===== src/rtl/pipe_skid_reg.sv =====
// Pipeline register with an optional skid entry. Latency 1 cycle. With SKID=1 in_ready is registered and
// a second entry absorbs the cycle of backpressure; with SKID=0 in_ready follows out_ready combinationally.
module pipe_skid_reg #(
    parameter int DW   = 69,
    parameter int CW   = 11,
    parameter int SKID = 1
) (
    input  logic          clk,
    input  logic          rst_n,
    input  logic          in_valid,
    output logic          in_ready,
    input  logic [CW-1:0] in_ctrl,
    input  logic [DW-1:0] in_data,
    output logic          out_valid,
    input  logic          out_ready,
    output logic [CW-1:0] out_ctrl,
    output logic [DW-1:0] out_data,
    input  logic          flush,
    output logic [1:0]    occupancy
);

    localparam bit SKID_EN = (SKID != 0);

    logic          main_vld_q, main_vld_d;
    logic          skid_vld_q, skid_vld_d;
    logic [CW-1:0] main_ctrl_q, main_ctrl_d;
    logic [DW-1:0] main_data_q, main_data_d;
    logic [CW-1:0] skid_ctrl_q, skid_ctrl_d;
    logic [DW-1:0] skid_data_q, skid_data_d;
    logic [1:0]    occ_q, occ_d;
    logic          accept;
    logic          drain;

    assign in_ready = SKID_EN ? ~skid_vld_q : (~main_vld_q | out_ready);
    assign accept   = in_valid & in_ready;
    assign drain    = main_vld_q & out_ready;

    always_comb begin
        main_vld_d  = main_vld_q;
        skid_vld_d  = skid_vld_q;
        main_ctrl_d = main_ctrl_q;
        main_data_d = main_data_q;
        skid_ctrl_d = skid_ctrl_q;
        skid_data_d = skid_data_q;
        if (flush) begin
            // Accepts in a flush cycle are dropped; data registers keep stale values.
            main_vld_d = 1'b0;
            skid_vld_d = 1'b0;
        end else if (skid_vld_q) begin
            if (drain) begin
                main_ctrl_d = skid_ctrl_q;
                main_data_d = skid_data_q;
                skid_vld_d  = 1'b0;
            end
        end else if (accept) begin
            if (!main_vld_q || drain) begin
                main_vld_d  = 1'b1;
                main_ctrl_d = in_ctrl;
                main_data_d = in_data;
            end else if (SKID_EN) begin
                skid_vld_d  = 1'b1;
                skid_ctrl_d = in_ctrl;
                skid_data_d = in_data;
            end
        end else if (drain) begin
            main_vld_d = 1'b0;
        end
        occ_d = {1'b0, main_vld_d} + {1'b0, skid_vld_d};
    end

    always_ff @(posedge clk or negedge rst_n) begin
        if (!rst_n) begin
            main_vld_q  <= 1'b0;
            skid_vld_q  <= 1'b0;
            main_ctrl_q <= '0;
            main_data_q <= '0;
            skid_ctrl_q <= '0;
            skid_data_q <= '0;
            occ_q       <= 2'd0;
        end else begin
            main_vld_q  <= main_vld_d;
            skid_vld_q  <= skid_vld_d;
            main_ctrl_q <= main_ctrl_d;
            main_data_q <= main_data_d;
            skid_ctrl_q <= skid_ctrl_d;
            skid_data_q <= skid_data_d;
            occ_q       <= occ_d;
        end
    end

    assign out_valid = main_vld_q;
    assign out_ctrl  = main_vld_q ? main_ctrl_q : '0;
    assign out_data  = main_data_q;
    assign occupancy = occ_q;

endmodule


===== config.mk =====
export PLATFORM = ihp-sg13g2
export DESIGN_NAME = pipe_skid_reg
export DESIGN_NICKNAME = d
export VERILOG_FILES = /design/src/rtl/pipe_skid_reg.sv
export SDC_FILE = /design/constraint.sdc
export NUM_CORES = 1
export LEC_CHECK = 0
export BUFFER_PORTS_ARGS = -buffer_cell sg13g2_buf_4
export CAP_MARGIN = 20
export CORE_AREA = 20 20 176 179
export CTS_BUF_LIST = sg13g2_buf_16
export DETAILED_ROUTE_END_ITERATION = 10
export DIE_AREA = 0 0 196 199
export GPL_TIMING_DRIVEN = 1
export HOLD_SLACK_MARGIN = 0.03
export PLACE_DENSITY_LB_ADDON = 0.12
export SLEW_MARGIN = 20
export SYNTH_ARGS = -nofsm -noshare
export SYNTH_HDL_FRONTEND = slang
export SYNTH_SLANG_ARGS = --single-unit

===== constraint.sdc =====
create_clock -name clk -period 1.2 [get_ports clk]
set_input_delay 0.24 -clock clk [delete_from_list [all_inputs] [get_ports clk]]
set_output_delay 0.24 -clock clk [all_outputs]
set_load 0.02 [all_outputs]

Word-level counts from Yosys, hierarchy flattened
Index checks and enable logic that the tools add are counted.
{"block": "totals", "register_bits": 164, "in_bits": 85, "output_inout_bits": 84, "wordCells": 39}
{"block": "op_classes", "add_sub_neg": 1, "n_eq_ne": 1, "mux": 19, "n_bitwise": 5, "n_reduce_logical": 6}
{"cell": "69-bit 2-to-1 mux", "count": 4}
{"cell": "11-bit 2-to-1 mux", "count": 5}
{"cell": "1-bit 2-to-1 mux", "count": 10}
{"cell": "4-bit AND reduction", "count": 2}
{"cell": "2-bit nonzero test", "count": 2}
{"cell": "1-bit inverter", "count": 3}
{"cell": "1-bit by 1-bit adder with 2-bit output", "count": 1}
{"cell": "1-bit bitwise AND", "count": 2}
{"cell": "2-bit by 1-bit != test with 1-bit output, second input constant", "count": 1}
{"cell": "1-bit zero test", "count": 1}
{"cell": "1-bit logical OR", "count": 1}

Longest topological paths before layout
Gate-level depths: netlist (run 1).
{"block": "depth", "ltp_word": 7, "depth_mapped": 6, "mapped_depth_nobuf": 3}

Worst setup path before layout (run 1)
OpenSTA, ideal clock, no wires.
{"block": "synth_timing", "path_type": "reg-to-reg", "start": "register main_vld_q (netlist: out_valid)", "end": "register skid_ctrl_q[0]", "setup_ns": 0.122, "arrival_ns": 0.898, "slack_ns": 0.180, "stages_incl_launch_ff": 7, "synth_period_minus_slack_ns": 1.020, "path_cell_list": "dfrbpq_1 -> buf_8 -> nand2b_2 -> nor4_2 -> buf_4 -> buf_8 -> mux2_1"}
{"block": "synth_between", "elab_chain_cells": 4, "word_cells_on_any_way": 5, "cone_classes": "2 x bitwise; 3 x reduce/logical"}
{"item": "start, declared", "line_no": "24", "rtl": "logic main_vld_q, main_vld_d;"}
{"item": "start signal, assigned", "line_no": "81", "rtl": "main_vld_q <= main_vld_d;"}
{"item": "1-bit bitwise AND / 1-bit zero test (equally long branches)", "line_no": "36, 56"}
{"item": "1-bit logical OR *", "line_no": "56", "rtl": "if (!main_vld_q || drain) begin"}
{"item": "1-bit inverter (no line) *"}
{"item": "4-bit AND reduction (no line) *"}
{"item": "end signal, assigned", "line_no": "85", "rtl": "skid_ctrl_q <= skid_ctrl_d;"}
{"item": "end, declared", "line_no": "28", "rtl": "logic [CW-1:0] skid_ctrl_q, skid_ctrl_d;"}
Every way passes the cells marked *; elsewhere a longest branch is shown, timed or not.
A chain may end at the register's enable or synchronous reset.

Worst setup path in the final report (run 1)
{"block": "layout_timing", "start": "register skid_vld_q", "end": "register main_data_q[34] (netlist: out_data[34])"}
{"block": "layout_between", "elab_chain_cells": 4, "word_cells_on_any_way": 7, "cone_classes": "1 x eq/ne; 1 x mux; 2 x bitwise; 3 x reduce/logical"}
{"item": "start, declared", "line_no": "25", "rtl": "logic skid_vld_q, skid_vld_d;"}
{"item": "start signal, assigned", "line_no": "82", "rtl": "skid_vld_q <= skid_vld_d;"}
{"item": "1-bit inverter (no line)"}
{"item": "1-bit bitwise AND", "line_no": "35", "rtl": "assign accept = in_valid & in_ready;"}
{"item": "2-bit nonzero test (no line)"}
{"item": "4-bit AND reduction (no line)"}
{"item": "end signal, assigned", "line_no": "84", "rtl": "main_data_q <= main_data_d;"}
{"item": "end, declared", "line_no": "27", "rtl": "logic [DW-1:0] main_data_q, main_data_d;"}
Several ways; a longest one is shown, not always the timed one.

==> run_results.csv, run 1 <==
group,metric,value,unit
outcome,outcome,"complete, but fails checks",
outcome,violations,"max-fanout violations",
die,core,24100,sq um
detailed_routing,wl_metal2,13730,microns
place,place_congestion,0.5602,
grt,globalRouteTotalUtil,0.08523,
clock_network,clock_path_buffers,3,
clock_network,post-cts-setup-buffer-count,0,
timing,final_hold_viol_count,0,
setup_path,cp.required,1360,ps
place,io_buffer_count,168,
logic_synthesis,syn-mean-instance-area,28.63,sq um
setup_path,slowest_stage,"dfrbpq_1",
timing,tightest_slew,304.1,ps
setup_path,r2r_start,"skid_vld_q",
clock_network,clkSlewWorstSetupHoldPaths,20,ps
timing,maxSlewViolCount,0,
power,powerDensity,1125,nW/um^2
setup_path,startpoint_type,"flop",
grt,grt_pass1_vias,5061,
logic_synthesis,seq_area_frac_synth,0.6087,
setup_path,crit_chain,"buf_1, buf_2, buf_2, mux2_1, mux2_1",
logic_synthesis,yosys.area.top_type_share,0.6087,
setup_path,slowest_delay,220,ps
logic_synthesis,synth_ff_type,"dfrbpq_1",
logic_synthesis,syn-num-nets,546,
detailed_routing,routedWlPerCell,33.77,microns
detailed_routing,vias,4399,
clock_network,cts_tree,"done",
clock_network,cts-root-buf,"buf_16",
setup_path,cp_num_buf_inv,3,
power,max-vdd-ir-drop,0.02273,V
logic_synthesis,synth_top_area_cell,"dfrbpq_1",
logic_synthesis,synth-seq-cells,164,
logic_synthesis,synth_area_leaders,"dfrbpq_1, mux2_1, buf_8, and2_1, buf_2",
timing,tns,0,ps
logic_synthesis,postSynthCellCount,461,
die,initial_core_util,0.5477,
detailed_routing,drtAntennaViolNets,0,
timing,post-route-min-period,1121,ps
grt,overflow,0,
timing,finClkSkew,5.108,ps
layout,drive_gt1_frac,0.3704,
place,hpwl,18530,microns
place,dp_slack,-70.48,ps
setup_path,path_max_fanout,8,
logic_synthesis,syn_area,13200,sq um
grt,grt_pass1_wl,37410,microns
die,nWellTaps,0,
timing,setup_ws,78.55,ps
job,maxCapViolations,0,
setup_path,arrival,1290,ps
clock_network,clkLatencyLatePin,290,ps
power,p_leak,572.1,nW
die,io_pins,169,
clock_network,cts.sink_count,164,
timing,drv_fanout,1,
detailed_routing,highest_layer,"Metal4",
layout,diodes,0,
grt,antenna_found_initial,0,
die,die_h,199,microns
detailed_routing,metal3_length,10780,microns
logic_synthesis,ys_warn_count,1,
layout,finalNetCount,812,
clock_network,numCtsBuffers,49,
detailed_routing,drt-initial-drc-count,194,
logic_synthesis,synth_commonest_cells,"mux2_1, dfrbpq_1, buf_8",
timing,setup_viol,0,
timing,relSlewSlack,0.8787,
clock_network,cts-htree-levels,5,
die,design.die.area,39000,sq um
setup_path,crit_type,"reg -> reg",
detailed_routing,dr_wl_metal4,114,microns
die,rows,41,
die,die_width,196,microns
detailed_routing,drt_wl_total,24620,microns
timing,rsz0062_at_grt,"no",
hold_path,worstHoldStart,"in_data[20]",
layout,syn_to_final_growth,38.47,%
logic_synthesis,synth.most_common_cell,"mux2_1",
setup_path,startpoint,"skid_vld_q",
timing,fin_hold_ws,151.0,ps
detailed_routing,viasPerCell,6.034,
logic_synthesis,yosys.cell_types.count,17,
setup_path,cp_top_family,"buffers and inverters",
timing,min_period_over_period,0.9345,
setup_path,end_kind,"flop",
detailed_routing,route.detailed.drc,0,
grt,grt_max_degree,17,
timing,fmax,891.7,MHz
detailed_routing,firstDrtPassIters,4,
hold_path,holdCritPathClass,"in -> reg",
where the power goes:
part           total, mW  switching (mW)  internal, mW
clock network       8.01            2.10          5.92
registers           9.83           0.531          9.30
logic               2.71            1.02          1.69
total               20.6            3.65          16.9
flip-flops by register name (all words and copies together) (netlist names):
| signal | cells |
|---|---|
| out_data | 69 |
| out_valid | 1 |
| skid_data_q | 69 |
| occupancy | 2 |
| skid_ctrl_q | 11 |
| skid_vld_q | 1 |
| main_ctrl_q | 11 |
layer usage:
metal   global-route usage  vias to the layer above
Metal5                   0                        -
Metal4                   0                        0
Metal3              0.1323                       25
Metal2              0.2192                     2046
Metal1                   -                     2328
cell usage in the layout (no fill, tap or decap), drive strengths merged, types with 2 or more instances in the layout:
cell and n:
nor2b 3, and2 11, dfrbpq 164, buf 294, nand2b 2, inv 8
mux2 241
kinds of logic (layout without fill, tap and decap cells):
kind of cell	after synthesis	count (layout)	share of synthesized area
mux	241	241	0.3313
simple gates	19	19	0.01430
flops	164	164	0.6087
compound gates	2	2	0.001922
buf+inv	34	302	0.04275
xor+xnor	1	1	0.001100
layout make-up:
type	instances	area [sq um]
clock inverter	4	21.77
inverter	4	21.77
fill	879	5824
timing repair buffer	245	3375
sequential	164	8036
clock buffer	49	2223
multi-input combinational	263	4601
worst paths after layout:
| kind | endpoint | slack (ps) | cells past startpoint |
|---|---|---|---|
| setup / recovery | out_data[34] | 80 | 5 |
| hold / removal | skid_data_q[20] | 150 | 2 |
| setup reg to reg | out_data[34] | 80 | 5 |
| hold reg to reg | main_ctrl_q[1] | 310 | 1 |
| max in group asynchronous | skid_data_q[42] | 550 | 4 |
| min in group asynchronous | skid_data_q[28] | 280 | 2 |
through the flow:
stage / power [mW] / std cells / area, sq um / utilization
floorplan: 11.21 / 461 / 13200 / -
global placement: 12.50 / 676 / 16010 / 0.6643
detailed placement: 12.59 / 676 / 16010 / 0.6643
CTS: 20.67 / 729 / 18260 / 0.7575
global route: 21.18 / 729 / 18280 / 0.7584
finish: 20.55 / 729 / 18280 / 0.7584
repair_timing:
item | 4_1_cts | 5_1_grt
resized for setup | 1 | 8
endpoints found under the setup margin | 8 | 57
hold buffers | 0 | 0
Power figures use the tool's default switching activity.
==> run 2: changes to the inputs <==
--- a/config.mk
+++ b/config.mk
@@ -13,7 +13,7 @@
 export DIE_AREA = 0 0 196 199
 export GPL_TIMING_DRIVEN = 1
 export HOLD_SLACK_MARGIN = 0.03
-export PLACE_DENSITY_LB_ADDON = 0.12
+export PLACE_DENSITY_LB_ADDON = 0.15
 export SLEW_MARGIN = 20
 export SYNTH_ARGS = -nofsm -noshare
 export SYNTH_HDL_FRONTEND = slang
==> run 2 against run 1 <==
Worst setup slack lost 18 ps. Routed wire length is essentially flat. The run still ends with max-fanout violations unresolved. Highest routed layer unchanged. First-iteration DRC count fell by 21%. Clock power barely moved. Largest power group unchanged.
==> run_results.csv, run 2 (synthesis gave the netlist of run 1 again) <==
group,metric,value,unit
die,core,24100,sq um
place,io_buffer_count,168,
grt,grt_pass1_vias,5084,
layout,fill_cells,870,
layout,regArea,8036,sq um
layout,multi_input_area,4603,sq um
place,dp.cells,678,
detailed_routing,drt_wl_total,24620,microns
die,design.die.area,39000,sq um
power,fin_total_pwr,20.53,mW
setup_path,startpoint_type,"flop",
die,rows,41,
detailed_routing,firstDrtPassIters,4,
die,initial_core_util,0.5477,
power,powerDensity,1126,nW/um^2
timing,tightest_slew,259.2,ps
job,maxCapViolations,0,
outcome,outcome,"complete, but fails checks",
layout,finalNetCount,814,
timing,setup_ws,60.41,ps
layout,layout_common_cells,"mux2_1, buf_4, dfrbpq_1",
timing,rsz0062_at_grt,"no",
die,io_pins,169,
layout,final_area,18230,sq um
outcome,violations,"max-fanout violations",
clock_network,cts-htree-levels,5,
place,dp_slack,-13.81,ps
layout,syn_to_final_growth,38.08,%
grt,grt_pass1_wl,37430,microns
setup_path,path_max_fanout,8,
clock_network,post-cts-setup-buffer-count,0,
clock_network,clkLatencyLatePin,280,ps
clock_network,cts.sink_count,164,
die,die_h,199,microns
die,nWellTaps,0,
timing,min_period_over_period,0.9497,
layout,fin_cells,731,
layout,drive_gt1_frac,0.3543,
detailed_routing,viasPerCell,6.021,
place,hpwl,18960,microns
timing,post-route-min-period,1140,ps
timing,drv_fanout,1,
layout,final_common_cell,"mux2_1",
detailed_routing,routedWlPerCell,33.67,microns
detailed_routing,drtAntennaViolNets,0,
hold_path,holdCritPathClass,"in -> reg",
place,place_congestion,0.5573,
setup_path,arrival,1310,ps
grt,globalRouteTotalUtil,0.08503,
power,max-vdd-ir-drop,0.01113,V
layout,diodes,0,
timing,tns,0,ps
grt,overflow,0,
clock_network,clkSlewWorstSetupHoldPaths,20,ps
timing,setup_viol,0,
setup_path,end_kind,"flop",
timing,maxSlewViolCount,0,
grt,antenna_found_initial,0,
detailed_routing,route.detailed.drc,0,
setup_path,cp.required,1370,ps
timing,fmax,877.5,MHz
die,die_width,196,microns
clock_network,numCtsBuffers,49,
detailed_routing,drt-initial-drc-count,154,
timing,final_hold_viol_count,0,
grt,grt_max_degree,17,
power,p_leak,576.4,nW
clock_network,cts_tree,"done",
timing,relSlewSlack,0.8966,
detailed_routing,vias,4401,
clock_network,clock_path_buffers,3,
timing,finClkSkew,4.406,ps
setup_path,crit_type,"reg -> reg",
place,post_dp_cell_area,15940,sq um
clock_network,cts-root-buf,"buf_16",
## run 2: cell types whose count changed in the layout (fill, tap and decap cells not counted)
cell and change:
buf_1 +14, buf_8 -1, and2_2 +1, buf_2 -5, and2_1 -1, buf_4 -6
## run 2: cell type report
| cell class | count | area share |
|---|---|---|
| clock inverter | 4 | 0.001195 |
| clock buffer | 49 | 0.1220 |
| timing repair buffer | 247 | 0.1822 |
| sequential | 164 | 0.4409 |
| multi-input combinational | 263 | 0.2526 |
| inverter | 4 | 0.001195 |
## run 2: worst paths after layout
kind / endpoint / from / depth (start not counted) / slack, ps
max in group asynchronous: out_data[14] / rst_n / 3 / 580
max reg2reg: out_data[58] / skid_vld_q / 5 / 60
min: skid_data_q[59] / in_data[59] / 2 / 150
min in group asynchronous: skid_ctrl_q[1] / rst_n / 2 / 300
max: out_data[58] / skid_vld_q / 5 / 60
min reg2reg: skid_data_q[59] / skid_data_q[59] / 1 / 310
## run 2: power by group
part | internal [mW] | total (mW) | switching (mW)
sequential | 9.30 | 9.84 | 0.542
combinational | 1.68 | 2.69 | 1.02
clock | 5.92 | 7.99 | 2.08
total | 16.9 | 20.5 | 3.64
## run 2: layer usage
metal	GRT usage	vias to the layer above	routed length, microns
Metal1	-	2325	-
Metal2	0.2134	2047	13540
Metal3	0.1360	29	10990
Metal4	0	0	86
Metal5	0	-	0
## run 2: repair_timing
item                                    in CTS  in global routing
hold buffers                                 0                  0
endpoints found under the setup margin       8                  8
gates resized for setup                      5                  3
cloned                                       0                  0
## run 2: through the flow
stage	hold slack, ps	util
floorplan	297.9	-
global placement	308.1	0.6615
detailed placement	310.2	0.6615
CTS	126.8	0.7556
global route	125.8	0.7562
finish	152.2	0.7562
## run 2: worst max-delay path, cell delays in order (launching register included)
cell and delay, ps:
dfrbpq_1 200, buf_2 150, buf_8 120, buf_1 210, mux2_1 220, mux2_1 120
==> run 3: changes to the inputs <==
--- a/config.mk
+++ b/config.mk
@@ -5,12 +5,12 @@
 export SDC_FILE = /design/constraint.sdc
 export NUM_CORES = 1
 export LEC_CHECK = 0
-export BUFFER_PORTS_ARGS = -buffer_cell sg13g2_buf_4
 export CAP_MARGIN = 20
-export CORE_AREA = 20 20 176 179
+export CORE_AREA = 20 20 170 173
 export CTS_BUF_LIST = sg13g2_buf_16
 export DETAILED_ROUTE_END_ITERATION = 10
-export DIE_AREA = 0 0 196 199
+export DIE_AREA = 0 0 190 193
+export DONT_BUFFER_PORTS = 1
 export GPL_TIMING_DRIVEN = 1
 export HOLD_SLACK_MARGIN = 0.03
 export PLACE_DENSITY_LB_ADDON = 0.15
==> run 3 against run 2 <==
The run still ends with max-fanout violations unresolved. Clock power is essentially flat. Final area is 15% lower. Final cell count is 27% lower. Critical path depth is the same. Largest cell class unchanged.
==> run_results.csv, run 3 (synthesis gave the netlist of run 1 again) <==
group,metric,value,unit
timing,finClkSkew,4.235,ps
die,design.die.area,36670,sq um
clock_network,numCtsBuffers,49,
detailed_routing,viasPerCell,6.998,
timing,maxSlewViolCount,0,
layout,final_common_cell,"mux2_1",
outcome,violations,"max-fanout violations",
clock_network,cts-root-buf,"buf_16",
detailed_routing,route.detailed.drc,0,
place,hpwl,16080,microns
detailed_routing,firstDrtPassIters,4,
setup_path,reg2regPathDepth,5,
power,powerDensity,1262,nW/um^2
place,place_congestion,0.5682,
clock_network,cts-htree-levels,5,
detailed_routing,routedWlPerCell,42.15,microns
clock_network,post-cts-setup-buffer-count,0,
layout,multi_input_area,4616,sq um
timing,post-route-min-period,1139,ps
layout,layout_common_cells,"mux2_1, dfrbpq_1, buf_16",
setup_path,arrival,1300,ps
timing,tns,0,ps
detailed_routing,drt_wl_total,22470,microns
grt,antenna_found_initial,0,
clock_network,cts.sink_count,164,
setup_path,end_kind,"flop",
grt,overflow,0,
layout,diodes,0,
setup_path,startpoint_type,"flop",
place,io_buffer_count,0,
setup_path,cp.required,1360,ps
setup_path,path_max_fanout,8,
timing,final_hold_viol_count,0,
setup_path,r2r_slack,60,ps
grt,grt_pass1_vias,4279,
timing,drv_fanout,1,
setup_path,crit_type,"reg -> reg",
clock_network,clkLatencyLatePin,280,ps
grt,globalRouteTotalUtil,0.08291,
die,initial_core_util,0.5979,
timing,fmax,877.7,MHz
outcome,outcome,"complete, but fails checks",
layout,regArea,8034,sq um
clock_network,clock_path_buffers,3,
layout,drive_gt1_frac,0.1726,
power,max-vdd-ir-drop,0.01040,V
clock_network,cts_tree,"done",
die,core,22080,sq um
detailed_routing,drt-initial-drc-count,165,
timing,rsz0062_at_grt,"no",
die,nWellTaps,0,
layout,syn_to_final_growth,17.51,%
die,io_pins,169,
timing,min_period_over_period,0.9495,
layout,finalNetCount,616,
layout,fill_cells,827,
power,p_leak,576.4,nW
detailed_routing,vias,3730,
power,fin_total_pwr,19.57,mW
detailed_routing,drtAntennaViolNets,0,
grt,grt_pass1_wl,33700,microns
die,rows,39,
grt,grt_max_degree,165,
hold_path,holdCritPathClass,"in -> reg",
die,die_width,190,microns
timing,setup_viol,0,
job,maxCapViolations,0,
timing,tightest_slew,258.6,ps
clock_network,clkSlewWorstSetupHoldPaths,20,ps
timing,relSlewSlack,0.8968,
hold_path,holdPathStages,1,
die,die_h,193,microns
-- run 3: cell count changes in the layout (fill, tap and decap cells not counted), sizes merged --
| cell | previous run | this run |
|---|---|---|
| buf | 296 | 98 |
-- run 3: layout make-up --
class,instances,area share
Timing Repair Buffer,49,0.03837
Clock inverter,4,0.001404
Clock buffer,49,0.1433
Inverter,4,0.001404
Sequential cell,164,0.5180
Multi-Input combinational cell,263,0.2976
-- run 3: what timing repair did --
| action | CTS | global route |
|---|---|---|
| hold buffers | 0 | 0 |
| pin swaps | 0 | 1 |
| setup endpoints to repair | 9 | 50 |
| gates resized for setup | 7 | 15 |
-- run 3: final timing paths --
path	endpoint	from
setup / recovery	out_data[28]	skid_vld_q
hold / removal	skid_vld_q	flush
setup reg to reg	out_data[28]	skid_vld_q
hold reg to reg	skid_data_q[60]	skid_data_q[60]
max in group asynchronous	skid_data_q[19]	rst_n
min in group asynchronous	out_data[10]	rst_n
-- run 3: worst max-delay path: stages, from the launching register on --
cell      delay, ps
dfrbpq_1        210
buf_2           160
buf_2           180
buf_4           170
mux2_1          180
mux2_1          120
-- run 3: power by group --
group / internal, mW / switching (mW)
logic: 0.966 / 0.381
registers: 9.30 / 0.912
clock network: 5.92 / 2.09
-- run 3: through the flow --
step / setup slack (ps) / cells / area (sq um) / hold slack [ps] / util
4_1_cts: 4.348 / 533 / 15470 / 32.09 / 0.7005
3_3_place_gp: 87.37 / 480 / 13200 / 308.2 / 0.5980
5_1_grt: 8.255 / 533 / 15510 / 30.84 / 0.7026
6_report: 60.59 / 533 / 15510 / 48.04 / 0.7026
3_5_place_dp: 28.98 / 480 / 13200 / 309.5 / 0.5980
2_1_floorplan: 180.3 / 461 / 13200 / 297.9 / -
-- run 3: metal layers --
metal / wire [microns] / GRT usage / vias to the layer above
Metal1: - / - / 1926
Metal2: 12140 / 0.2078 / 1789
Metal3: 10240 / 0.1330 / 15
Metal4: 87 / 0 / 0
Metal5: 0 / 0 / -
